<file path="config.mk">
export PLATFORM = asap7
export DESIGN_NAME = fifo_wr_arbiter
export DESIGN_NICKNAME = d
export VERILOG_FILES = /design/src/rtl/fifo_wr_arbiter.sv
export SDC_FILE = /design/constraint.sdc
export NUM_CORES = 1
export LEC_CHECK = 0
export BUFFER_PORTS_ARGS = -buffer_cell BUFx2_ASAP7_75t_R
export CORE_MARGIN = 2
export CORE_UTILIZATION = 35
export CORNER = BC
export CTS_BUF_LIST = BUFx8_ASAP7_75t_R
export DETAILED_ROUTE_END_ITERATION = 10
export PLACE_DENSITY = 0.67
export SKIP_LAST_GASP = 1
export SYNTH_ARGS = -nofsm -noshare
export SYNTH_HDL_FRONTEND = slang
export SYNTH_SLANG_ARGS = --single-unit
</file>
<file path="constraint.sdc">
# times in ps, capacitances in fF
create_clock -name clk -period 275 [get_ports clk]
set_input_delay 82.5 -clock clk [delete_from_list [all_inputs] [get_ports clk]]
set_output_delay 82.5 -clock clk [all_outputs]
set_load 1 [all_outputs]
</file>
<file path="src/rtl/fifo_wr_arbiter.sv">
// fifo_wr_arbiter
//   Shares the write port of one FIFO between NUM_REQ producers. Arbitration
//   is round-robin, and the winner keeps the port for a burst of up to
//   BURST_LEN beats. The block keeps its own occupancy count (writes minus
//   observed read fires), so back-pressure never depends combinationally on
//   the FIFO's full flag.
//
// Handshake: a requester beat is accepted on a clock edge where
//   req_valid[i] && req_ready[i]. req_ready is one-hot-or-zero. A producer
//   must hold req_data stable while valid && !ready. fifo_wr_en/fifo_data_in
//   mirror the accepted beat in the same cycle.
//
// Ports
//   clk           rising-edge clock
//   rst           asynchronous, active-low reset
//   req_valid     per-requester data valid
//   req_data      requester i at bits [i*DATA_WIDTH +: DATA_WIDTH]
//   req_ready     one-hot-or-zero accept
//   fifo_wr_en    FIFO write enable
//   fifo_data_in  FIFO write data (zero outside a beat)
//   fifo_rd_fire  consumer read accepted this cycle
//   fifo_level    tracked occupancy, 0..DEPTH
//   grant_id      current or last granted requester
//   busy          high while a burst is granted
//   underflow     sticky; a read fire was seen at level 0
//   fsm_state     debug view of the FSM state (0 = IDLE, 1 = BURST)
module fifo_wr_arbiter #(
  parameter int NUM_REQ    = 4,
  parameter int DATA_WIDTH = 8,
  parameter int DEPTH      = 32,
  parameter int BURST_LEN  = 4,
  parameter int CNT_WIDTH  = 6,
  parameter int ID_WIDTH   = 2
) (
  input  logic                          clk,
  input  logic                          rst,
  input  logic [NUM_REQ-1:0]            req_valid,
  input  logic [NUM_REQ*DATA_WIDTH-1:0] req_data,
  output logic [NUM_REQ-1:0]            req_ready,
  output logic                          fifo_wr_en,
  output logic [DATA_WIDTH-1:0]         fifo_data_in,
  input  logic                          fifo_rd_fire,
  output logic [CNT_WIDTH-1:0]          fifo_level,
  output logic [ID_WIDTH-1:0]           grant_id,
  output logic                          busy,
  output logic                          underflow,
  output logic                          fsm_state
);

  localparam logic IDLE  = 1'b0;
  localparam logic BURST = 1'b1;

  localparam int BEAT_W = (BURST_LEN > 1) ? $clog2(BURST_LEN) : 1;
  localparam logic [BEAT_W-1:0]    LAST_BEAT  = BEAT_W'(BURST_LEN - 1);
  localparam logic [CNT_WIDTH-1:0] FULL_LEVEL = CNT_WIDTH'(DEPTH);
  localparam logic [ID_WIDTH-1:0]  LAST_ID    = ID_WIDTH'(NUM_REQ - 1);

  logic                 state;
  logic [BEAT_W-1:0]    beat_cnt;
  logic [ID_WIDTH-1:0]  last_grant;
  logic [CNT_WIDTH-1:0] level;

  logic [ID_WIDTH-1:0]  winner;
  logic                 any_valid;
  logic                 can_write;
  logic                 beat;
  logic                 burst_end;

  // Round-robin search starting just after the previous winner, so the
  // requester that was served last has the lowest priority.
  always_comb begin
    winner    = last_grant;
    any_valid = |req_valid;
    for (int i = NUM_REQ; i >= 1; i--) begin
      if (req_valid[(int'(last_grant) + i) % NUM_REQ]) begin
        winner = ID_WIDTH'((int'(last_grant) + i) % NUM_REQ);
      end
    end
  end

  // Ready looks only at the registered level: a read in the same cycle
  // frees space for the next cycle, not this one.
  assign can_write = (state == BURST) && (level < FULL_LEVEL);
  assign beat      = can_write && req_valid[grant_id];
  assign burst_end = (state == BURST) &&
                     ((beat && (beat_cnt == LAST_BEAT)) || !req_valid[grant_id]);

  always_comb begin
    req_ready = '0;
    if (can_write) begin
      req_ready[grant_id] = 1'b1;
    end
  end

  assign fifo_wr_en   = beat;
  assign fifo_data_in = beat ? req_data[grant_id*DATA_WIDTH +: DATA_WIDTH] : '0;

  always_ff @(posedge clk or negedge rst) begin
    if (!rst) begin
      state      <= IDLE;
      beat_cnt   <= '0;
      last_grant <= LAST_ID;
      grant_id   <= LAST_ID;
    end else begin
      case (state)
        IDLE: begin
          if (any_valid) begin
            grant_id <= winner;
            beat_cnt <= '0;
            state    <= BURST;
          end
        end
        BURST: begin
          if (beat) begin
            beat_cnt <= beat_cnt + 1'b1;
          end
          if (burst_end) begin
            last_grant <= grant_id;
            state      <= IDLE;
          end
        end
        default: state <= IDLE;
      endcase
    end
  end

  // Occupancy: a simultaneous beat and read cancel out. A read at level 0
  // cannot be real, so it is flagged instead of wrapping the count.
  always_ff @(posedge clk or negedge rst) begin
    if (!rst) begin
      level     <= '0;
      underflow <= 1'b0;
    end else begin
      if (fifo_rd_fire && (level == '0)) begin
        underflow <= 1'b1;
      end
      if (beat && !fifo_rd_fire) begin
        level <= level + 1'b1;
      end else if (!beat && fifo_rd_fire && (level != '0)) begin
        level <= level - 1'b1;
      end
    end
  end

  assign fifo_level = level;
  assign busy       = (state == BURST);
  assign fsm_state  = state;

endmodule

</file>
---- Word-level counts from Yosys, hierarchy flattened ----
Index checks and enable logic that the tools add are counted.
cells by class
  shifts and indexed selects .............. 1
  magnitude comparators ................... 7
  $add $sub $neg .......................... 7
  equal/unequal tests ..................... 3
  bitwise operators ....................... 5
  reductions and logical operators ........ 24
  muxes and demuxes ....................... 30
operator list
  operator               count
  $shiftx A32 B6 Y8      1
  $lt A3 B4 Y1 const B   4
  $mux W1                12
  $mux W2                6
  $mux W6                2
  $bmux W1 S2            5
  $logic_and A1 B1 Y1    9
  $mux W8                1
  $reduce_or A2 Y1       4
  $add A2 B1 Y2 const B  3
  $add A6 B1 Y6 const B  1
  $logic_not A6 Y1       1
  $lt A6 B6 Y1 const B   1
  $reduce_and A2 Y1      3
  $reduce_bool A6 Y1     1
  $sub A6 B1 Y6 const B  1
  $add A2 B2 Y2 const B  2
  $and A1 B1 Y1 const A  4
  $mux W4                1
  $pmux W2 S2            1
  $reduce_or A4 Y1       1
  $logic_not A1 Y1       3
  $lt A2 B3 Y1 const B   1
  $demux W1 S2           1
  8 further kinds        8
word-level totals
  logic and storage cells ................. 83
  output and inout bits ................... 24
  register bits ........................... 14

---- Logic depth before layout (Yosys ltp) ----
Gate-level depths: netlist of the first run.
  depth after elaboration ................. 10
  depth in mapped cells ................... 10
  mapped depth without buffers ............ 9

---- Worst setup path before layout of the first run ----
No wires, ideal clock.
  path kind ............................... input to output
  start point ............................. in req_valid[0]
  end point ............................... out fifo_data_in[0]
  data arrival time ....................... 181.7 ps
  stages .................................. 6
  setup slack ............................. 10.8 ps
  required time ........................... 192.5 ps
  cells stage by stage .................... AND2x4 AO21x2 AOI22x1 INVx3 BUFx6f OA211x2
between the ends
  word-level cells in the longest chain between the ends .. 4
RTL lines
  element                        RTL line  text
  from (decl)                    37        input logic [NUM_REQ-1:0] req_valid,
  $bmux W1 S2                    84        assign beat = can_write && req_valid[grant_id];
  $mux W1 (not written as such)  84
  $logic_and A1 B1 Y1            84
  net fifo_wr_en                 40        output logic fifo_wr_en,
  $mux W8                        96        assign fifo_data_in = beat ? req_data[grant_id*DATA_WIDTH +: DATA_WIDTH] : '0;
  to (decl)                      41        output logic [DATA_WIDTH-1:0] fifo_data_in,
The timed path passes the listed nets, and every way through them passes these cells. The select of a mux whose other input is x is not followed.

---- Worst setup path after layout of the first run ----
  start point ............................. reg grant_id[1]
  end point ............................... out fifo_data_in[7]
between the ends
  word-level cells in the longest chain between the ends .. 4
  elaborated cells on any way between the ends .. 5
RTL lines
  element                                                    RTL line  text
  from (decl)                                                44        output logic [ID_WIDTH-1:0] grant_id,
  from (signal assigned)                                     108       grant_id <= winner;
  branches (longest 3 deep; another with $shiftx A32 B6 Y8)  --
  $mux W8 (*)                                                96
Mark *: on every way between the ends. The select of a mux whose other input is x is not followed.

==> results_dict.tcl, run 1 <==
set metrics [dict create \
    fillers 291 \
    p_leak_nw 16.91 \
    regArea_sq_um 5.307 \
    grt_pass1_wl_um 818 \
    syn_inst 165 \
    place_ws_ps -10.02 \
    slew_viol_final 0 \
    gp_congestion 0.5401 \
    synthTopCellsByCount "AND2x2, AO21x1, INVx1, DFFASRHQNx1" \
    power.total_mw 0.8342 \
    cts_tree "built" \
    yosysTopAreaCell "DFFASRHQNx1" \
    async_flop_share_pct 100.0 \
    status "complete, but fails checks" \
    vdd_ir_drop_max_uv 4623 \
    fmax_ghz 3.523 \
    tightest_slew_ps 64.71 \
    num_vias 1833 \
    grt_pass1_vias 1671 \
    die_x_um 11.43 \
    grt_max_degree 21 \
    synth_flop_cell "DFFASRHQNx1" \
    end_kind "output pin" \
    cts_root_buf "BUFx8" \
    finalHoldViolCount 0 \
    clk_latency_ps 33 \
    port-buffer-count 62 \
    syn_to_final_growth_pct 43.50 \
    yosys-top-cells-area "DFFASRHQNx1, AND2x2, AO21x1, OA211x2, AND3x1" \
    p_per_area_nw_per_um2 30110 \
    cts_hold_buffers 0 \
    coreArea_sq_um 51.55 \
    cp_data_required_time_ps 193 \
    vias_per_cell 6.010 \
    start_kind "register" \
    drt_iter0_drc 39 \
    drc 0 \
    htreeDepth 1 \
    die_y_um 11.43 \
    clkTransAtPathRegs_ps 9 \
    drt-pass1-iter-count 3 \
    synth_top_area_share_pct 27.49 \
    setup_ws_ps -8.823 \
    critPathMaxFanout 6 \
    slew_headroom_pct 79.78 \
    cp.arrival_ps 201 \
    grt_use_total_pct 4.766 \
    ys_seq_area_share_pct 27.49 \
    ioPinCount 63 \
    std_cell_rows 26 \
    grt_setup_unrepaired "yes" \
    violations "negative setup slack" \
    cts_buffers 3 \
    fp.dieArea_sq_um 130.6 \
    dpl.hpwl_um 446.8 \
    cts.sinks 14 \
    min_period_over_period_pct 103.2 \
    wl_per_cell_um 1.748 \
    synth.cell_area_sq_um 19.30 \
    cap_violations 0 \
    ant_nets 0 \
    synth-seq-cells 14 \
    setup_violations 8 \
    fin_tns_setup_ps -60.98 \
    clockBufferDepth 2 \
    finalWirelength_um 533 \
    synth_warnings 1 \
    crit_type "register to output pin" \
    n_antenna_cell 0 \
    yosysUniqueCellTypes 36 \
    multi_input_area_sq_um 12.10 \
    holdCritPathClass "register to register" \
    final_util_pct 53.73 \
    grt.overflow.total 0 \
    drive_gt1_share_pct 54.55 \
    initial_core_util_pct 37.44 \
    avgSynthCellArea_sq_um 0.1170 \
    skew_ps 1.091 \
    final_nets 295 \
    fin_crit_ps 283.8 \
]
## layer usage
layer | wire, um | track usage, % | vias to the layer above
M1 | - | - | 725
M5 | 67 | 4.013 | 0
M6 | 0 | 0 | 0
M2 | 174 | 8.426 | 951
M7 | 0 | 0 | -
M3 | 257 | 9.510 | 104
M4 | 34 | 1.493 | 53
## worst max-delay path, cell delays in order (launching register included)
cell and delay [ps]:
DFFASRHQNx1 41, BUFx6f 18, AND2x4 15, AO21x2 19, AOI22x1 20, INVx2 12
OA211x2 28, BUFx3 13
## cells in the final DEF (no fill, tap or decap), types with 2 or more instances in the layout
cell type,instances
AO21x1,22
BUFx2,53
AND3x1,9
BUFx3,25
XNOR2x2,2
OA211x2,10
AO21x2,2
AOI21x1,5
NAND2x1,5
AND2x2,22
INVx1,18
OR2x2,8
OR3x1,8
OR4x1,4
INVx2,3
BUFx6f,2
TIEHIx1,14
XNOR2x1,2
DFFASRHQNx1,14
OAI21x1,3
AO221x1,2
BUFx8,3
## worst paths after layout
kind	slack, ps	from	end	cells after the start
min in group asynchronous	54	rst	fifo_level[3]	1
worst max-delay path	-9	grant_id[1]	fifo_data_in[7]	7
worst min register to register	46	underflow	underflow	2
max in group asynchronous	192	rst	last_grant[1]	1
worst max register to register	20	grant_id[1]	fifo_level[4]	11
worst min-delay path	46	underflow	underflow	2
## repair_timing
action | CTS | global route
gates cloned | 1 | 0
endpoints found under the setup margin | 8 | 9
pin swaps | 9 | 2
setup buffers | 4 | 1
resized for setup | 10 | 2
## stage by stage
step                      hold WS [ps]  instance area (sq um)  instances
final                            45.97                  27.70        305
after global routing             47.33                  27.70        305
after CTS                        46.60                  27.59        304
after detailed placement         46.35                  26.36        296
after global placement           45.98                  26.36        296
after floorplan                  44.38                  19.87        178
## cells by family (layout without fill, tap and decap cells)
family | after synthesis | in the layout | synth area share [%]
buffers and inverters | 31 | 106 | 9.668
flip-flops | 14 | 14 | 27.49
XOR/XNOR | 4 | 4 | 3.474
AO/OA/AOI/OAI | 50 | 50 | 27.72
AND/OR/NAND/NOR | 64 | 64 | 30.36
other | 1 | 14 | 0.2266
adder cells (fa/ha/maj) | 1 | 1 | 1.057
## where the power goes
group | total [mW] | switching [mW] | internal (mW)
clock network | 0.0738 | 0.0244 | 0.0493
registers | 0.190 | 0.0559 | 0.134
logic | 0.570 | 0.252 | 0.318
## flip-flops by register name (all words and copies together) (netlist names)
name	flops
busy	1
fifo_level	6
grant_id	2
beat_cnt	2
underflow	1
last_grant	2
## final cells by class
class	instances	share of cell area, %
tap	52	5.474
inverter	21	3.526
sequential	14	19.16
timing repair buffer	81	23.84
clock buffer	3	1.895
timing repair inverter	1	0.2105
tie	14	2.211
multi-input combinational	119	43.68
Note: power is estimated with default switching activity, not from simulation.
==> run 2, diff against run 1 <==
--- a/config.mk
+++ b/config.mk
@@ -11,7 +11,7 @@
 export CORNER = BC
 export CTS_BUF_LIST = BUFx8_ASAP7_75t_R
 export DETAILED_ROUTE_END_ITERATION = 10
-export PLACE_DENSITY = 0.67
+export PLACE_DENSITY = 0.62
 export SKIP_LAST_GASP = 1
 export SYNTH_ARGS = -nofsm -noshare
 export SYNTH_HDL_FRONTEND = slang
==> run 2 against run 1 <==
The run still ends with negative setup slack unresolved. Clock skew down 0.18 ps. First-iteration DRC count grew 7.7%. Critical path type unchanged. Count of clock-buffer cells in the layout is 1 higher. Largest power group unchanged. Highest routed layer unchanged. Non-clock buffer count up 1. Cell count rose by 0.66%. Critical path depth is 1 lower. Worst hold slack improved by 0.91 ps.
==> results_dict.tcl, run 2 (synthesis gave the netlist of run 1 again) <==
set metrics [dict create \
    n_antenna_cell 0 \
    critical-path-top-delay-family "compound AO/OA/AOI/OAI gates" \
    crit_type "register to output pin" \
    crit_buf_inv 3 \
    start_kind "register" \
    grt_use_total_pct 5.081 \
    crit_path_top_delay_cell "DFFASRHQNx1" \
    cts_hold_buffers 0 \
    die_y_um 11.43 \
    grt_use_m2_pct 12.33 \
    timing.rr.start "grant_id[1]" \
    cts_buffers 3 \
    clk_latency_ps 33 \
    critPathMaxStageDelay_ps 55 \
    finalHoldViolCount 0 \
    ioPinCount 63 \
    fmax_ghz 3.466 \
    fin_crit_ps 288.5 \
    grt_max_degree 20 \
    hold_depth 2 \
    drive_gt1_share_pct 54.51 \
    cp.arrival_ps 206 \
    fin_tns_setup_ps -106.5 \
    coreArea_sq_um 51.55 \
    violations "negative setup slack" \
    tightest_slew_ps 62.92 \
    gp_congestion 0.5257 \
    critPathMaxFanout 5 \
    worstHoldStart "underflow" \
    holdPathEnd "underflow" \
    ff2ff_setup_slack_ps 28 \
    largest_reg_flops 6 \
    clkTransAtPathRegs_ps 10 \
    skew_ps 0.9072 \
    finalWirelength_um 571 \
    status "complete, but fails checks" \
    final_cell_mix "BUFx2, AND2x2, AO21x1" \
    drt-pass1-iter-count 4 \
    p_per_area_nw_per_um2 30450 \
    dpl.hpwl_um 469.6 \
    grt.overflow.total 0 \
    cts.sinks 14 \
    reg2reg_depth 10 \
    setup_violations 8 \
    ant_nets 0 \
    vias_per_cell 6.072 \
    grt_setup_unrepaired "yes" \
    cts_root_buf "BUFx8" \
    die_x_um 11.43 \
    syn_to_final_growth_pct 43.43 \
    htreeDepth 1 \
    min_period_over_period_pct 104.9 \
    drt_iter0_drc 42 \
    top_usage_layer "M2" \
    wl_per_cell_um 1.860 \
    drc 0 \
    slew_viol_final 0 \
    grt_pass1_vias 1653 \
    worstPathCellList "INVx1 > AO21x2 > AOI22x1 > INVx3 > OA211x2 > BUFx2" \
    slew_headroom_pct 80.34 \
    final_nets 296 \
    std_cell_rows 26 \
    r2r-end "fifo_level[4]" \
    cp_data_required_time_ps 193 \
    place_ws_ps -9.967 \
    setup_ws_ps -13.51 \
    port-buffer-count 62 \
    cap_violations 0 \
    fp.dieArea_sq_um 130.6 \
    cts_tree "built" \
    use_m3_pct 8.803 \
    vdd_ir_drop_max_uv 4938 \
    power.total_mw 0.8430 \
    grt_use_m4_pct 2.149 \
    holdCritPathClass "register to register" \
    clockBufferDepth 2 \
    grt_pass1_wl_um 881 \
    whs_ps 46.88 \
    num_vias 1864 \
    p_leak_nw 16.83 \
    initial_core_util_pct 37.44 \
    final_common_cell "BUFx2" \
    end_kind "output pin" \
]
## run 2: final cells by class
| cell class | count | area [sq um] |
|---|---|---|
| clock buffers | 4 | 0.6998 |
| fillers | 290 | 23.87 |
| inverters | 21 | 0.9769 |
| multi-input cells | 119 | 12.09 |
| flip-flops and latches | 14 | 5.307 |
| well taps | 52 | 1.516 |
| tie cells | 14 | 0.6124 |
| repair buffers | 82 | 6.430 |
| repair inverters | 1 | 0.05832 |
## run 2: metrics by stage
stage | util [%] | cell area, sq um | std cells
after floorplan | - | 19.87 | 178
after global placement | 51.07 | 26.33 | 297
after detailed placement | 51.07 | 26.33 | 297
after CTS | 53.34 | 27.50 | 305
after global routing | 53.70 | 27.69 | 307
final | 53.70 | 27.69 | 307
## run 2: repair_timing
action,4_1_cts,5_1_grt
setup buffers,4,3
pin swaps,1,5
cloned,0,1
resized for setup,4,6
endpoints found under the setup margin,8,8
## run 2: worst max path at each step
| stage | start | endpoint | slack (ps) | cells after the start |
|---|---|---|---|---|
| global placement | req_valid[0] | fifo_data_in[0] | -8 | 7 |
| CTS | grant_id[1] | fifo_data_in[0] | -13 | 7 |
| finish | grant_id[1] | fifo_data_in[6] | -14 | 6 |
| global route | grant_id[1] | fifo_data_in[2] | -19 | 7 |
| detailed placement | req_valid[0] | fifo_data_in[0] | -10 | 7 |
| floorplan | req_valid[0] | fifo_data_in[0] | 11 | 6 |
## run 2: routing by layer
layer	up-vias	share of wire [%]	wire (um)
M1	727	-	-
M2	982	41	236
M3	135	42	239
M4	20	13	72
M5	0	3.9	22
M6	0	0	0
M7	-	0	0
## run 2: worst register-to-register path, stage delays in order (launching register included)
cell	delay, ps
DFFASRHQNx1	55
BUFx3	21
NAND2x2	7
OA211x2	30
OR3x2	27
INVx1	10
FAx1	20
INVx1	15
OR3x1	14
OA22x2	18
XNOR2x1	16
## run 2: where the power goes
group	total (mW)	internal (mW)	switching, mW
combinational	0.554	0.306	0.248
clock	0.0938	0.0655	0.0283
sequential	0.195	0.134	0.0606
total	0.843	0.506	0.337
==> run 3, diff against run 2 <==
--- a/config.mk
+++ b/config.mk
@@ -11,7 +11,7 @@
 export CORNER = BC
 export CTS_BUF_LIST = BUFx8_ASAP7_75t_R
 export DETAILED_ROUTE_END_ITERATION = 10
-export PLACE_DENSITY = 0.62
+export PLACE_DENSITY = 0.7
 export SKIP_LAST_GASP = 1
 export SYNTH_ARGS = -nofsm -noshare
 export SYNTH_HDL_FRONTEND = slang
==> run 3 against run 2 <==
The run still ends with negative setup slack unresolved. Worst hold slack got worse by 0.80 ps. Critical path depth increased by 1. Die area unchanged. Clock skew increased by 0.59 ps. Fmax increased by 0.47%. Sequential share of layout area increased by 0.14 points. Utilization decreased by 0.40 points. Worst setup slack improved by 1.4 ps. Non-clock buffer count decreased by 3. Largest cell class unchanged.
==> results_dict.tcl, run 3 (synthesis gave the netlist of run 1 again) <==
set metrics [dict create \
    crit_path_frequent_cell "BUFx3" \
    fin_area_sq_um 27.48 \
    crit_buf_inv 3 \
    fin_tns_setup_ps -83.72 \
    n_antenna_cell 0 \
    cp.arrival_ps 205 \
    drc 0 \
    m2_length_um 174 \
    status "complete, but fails checks" \
    crit_type "register to output pin" \
    cts.sinks 14 \
    p_per_area_nw_per_um2 30450 \
    wl_per_cell_um 1.727 \
    coreArea_sq_um 51.55 \
    critPathMaxStageDelay_ps 51 \
    cts_tree "built" \
    largest_reg_flops 6 \
    setup_ws_ps -12.16 \
    grt_pass1_wl_um 822 \
    fmax_ghz 3.482 \
    clockBufferDepth 2 \
    ff2ff_setup_slack_ps 29 \
    cts_buffers 3 \
    final_nets 293 \
    cp_num_cells 7 \
    end_kind "output pin" \
    placed_cell_area_sq_um 26.24 \
    min_period_over_period_pct 104.4 \
    slew_headroom_pct 80.07 \
    finalHoldViolCount 0 \
    hold_depth 2 \
    worstHoldStart "underflow" \
    violations "negative setup slack" \
    clk_latency_ps 33 \
    skew_ps 1.499 \
    drive_gt1_share_pct 53.97 \
    vias_per_cell 5.836 \
    cap_violations 0 \
    critical-path-top-delay-family "compound AO/OA/AOI/OAI gates" \
    reg2reg_depth 10 \
    final_common_cell "BUFx2" \
    worstPathCellList "BUFx3 > NAND2x2 > OAI21x1 > AOI22x1 > INVx2 > OA211x2 > BUFx3" \
    critPathMaxFanout 5 \
    fp.dieArea_sq_um 130.6 \
    slew_viol_final 0 \
    place_ws_ps -14.59 \
    die_y_um 11.43 \
    final_cell_mix "BUFx2, BUFx3, AND2x2, AO21x1, INVx1" \
    dp_cells 296 \
    fillers 296 \
    final_util_pct 53.31 \
    cts_root_buf "BUFx8" \
    ioPinCount 63 \
    tightest_slew_ps 63.79 \
    grt_pass1_vias 1694 \
    start_kind "register" \
    drt_iter0_drc 47 \
    power.total_mw 0.8369 \
    wl_m3_um 247 \
    crit_path_top_delay_cell "DFFASRHQNx1" \
    clkTransAtPathRegs_ps 10 \
    grt.overflow.total 0 \
    gp_congestion 0.5359 \
    ant_nets 0 \
    port-buffer-count 62 \
    fin_crit_ps 287.2 \
    num_vias 1774 \
    grt_max_degree 20 \
    drt-pass1-iter-count 2 \
    r2r-end "fifo_level[4]" \
    htreeDepth 1 \
    dpl.hpwl_um 450.1 \
    setup_violations 8 \
    dr_wl_m4_um 32 \
    syn_to_final_growth_pct 42.37 \
    timing.rr.start "grant_id[1]" \
    vdd_ir_drop_max_uv 5613 \
    cp_data_required_time_ps 193 \
    cts_hold_buffers 0 \
    whs_ps 46.08 \
    fin_cells 304 \
    initial_core_util_pct 37.44 \
    die_x_um 11.43 \
    holdCritPathClass "register to register" \
    p_leak_nw 16.65 \
    grt_use_total_pct 4.776 \
    holdPathEnd "underflow" \
    finalWirelength_um 525 \
    grt_setup_unrepaired "yes" \
    std_cell_rows 26 \
]
==> run 3: how the worst max path moves through the flow <==
stage / slack [ps] / to / startpoint
2_1_floorplan: 11 / fifo_data_in[0] / req_valid[0]
3_3_place_gp: -13 / fifo_data_in[5] / req_valid[0]
3_5_place_dp: -15 / fifo_data_in[2] / req_valid[0]
4_1_cts: -12 / fifo_data_in[4] / grant_id[1]
5_1_grt: -19 / fifo_data_in[6] / grant_id[1]
6_report: -12 / fifo_data_in[4] / grant_id[1]
==> run 3: worst register-to-register path: stages, from the launching register on <==
cell	delay (ps)
DFFASRHQNx1	51
BUFx3	22
NAND2x2	8
OA211x2	30
OR3x2	27
INVx1	10
FAx1	20
INVx1	14
OR3x1	15
OA22x2	18
XNOR2x1	16
==> run 3: repair_timing <==
action	CTS	global route
pin swaps	10	0
setup buffers	3	0
gates cloned	1	0
endpoints found under the setup margin	8	9
gates resized for setup	12	1
==> run 3: per-layer routing <==
metal / vias up / track usage (%) / part of all wire, %
M4: 54 / 1.522 / 6.1
M1: 721 / - / -
M7: - / 0 / 0
M3: 100 / 9.054 / 47
M6: 0 / 0 / 0
M2: 897 / 8.870 / 33
M5: 2 / 4.136 / 13
==> run 3: power breakdown <==
group,switching (mW),internal [mW],total [mW],leakage (nW)
registers,0.0574,0.134,0.192,1.65
clock network,0.0263,0.0655,0.0918,0.609
logic,0.247,0.306,0.553,14.4
total,0.331,0.506,0.837,16.7
==> run 3: cell type report <==
| class | count | area, sq um | share of cell area [%] |
|---|---|---|---|
| inverters | 21 | 0.9769 | 3.554 |
| repair buffers | 79 | 6.226 | 22.65 |
| flip-flops and latches | 14 | 5.307 | 19.31 |
| well taps | 52 | 1.516 | 5.517 |
| tie cells | 14 | 0.6124 | 2.228 |
| clock buffers | 4 | 0.6998 | 2.546 |
| repair inverters | 1 | 0.05832 | 0.2122 |
| multi-input cells | 119 | 12.09 | 43.98 |
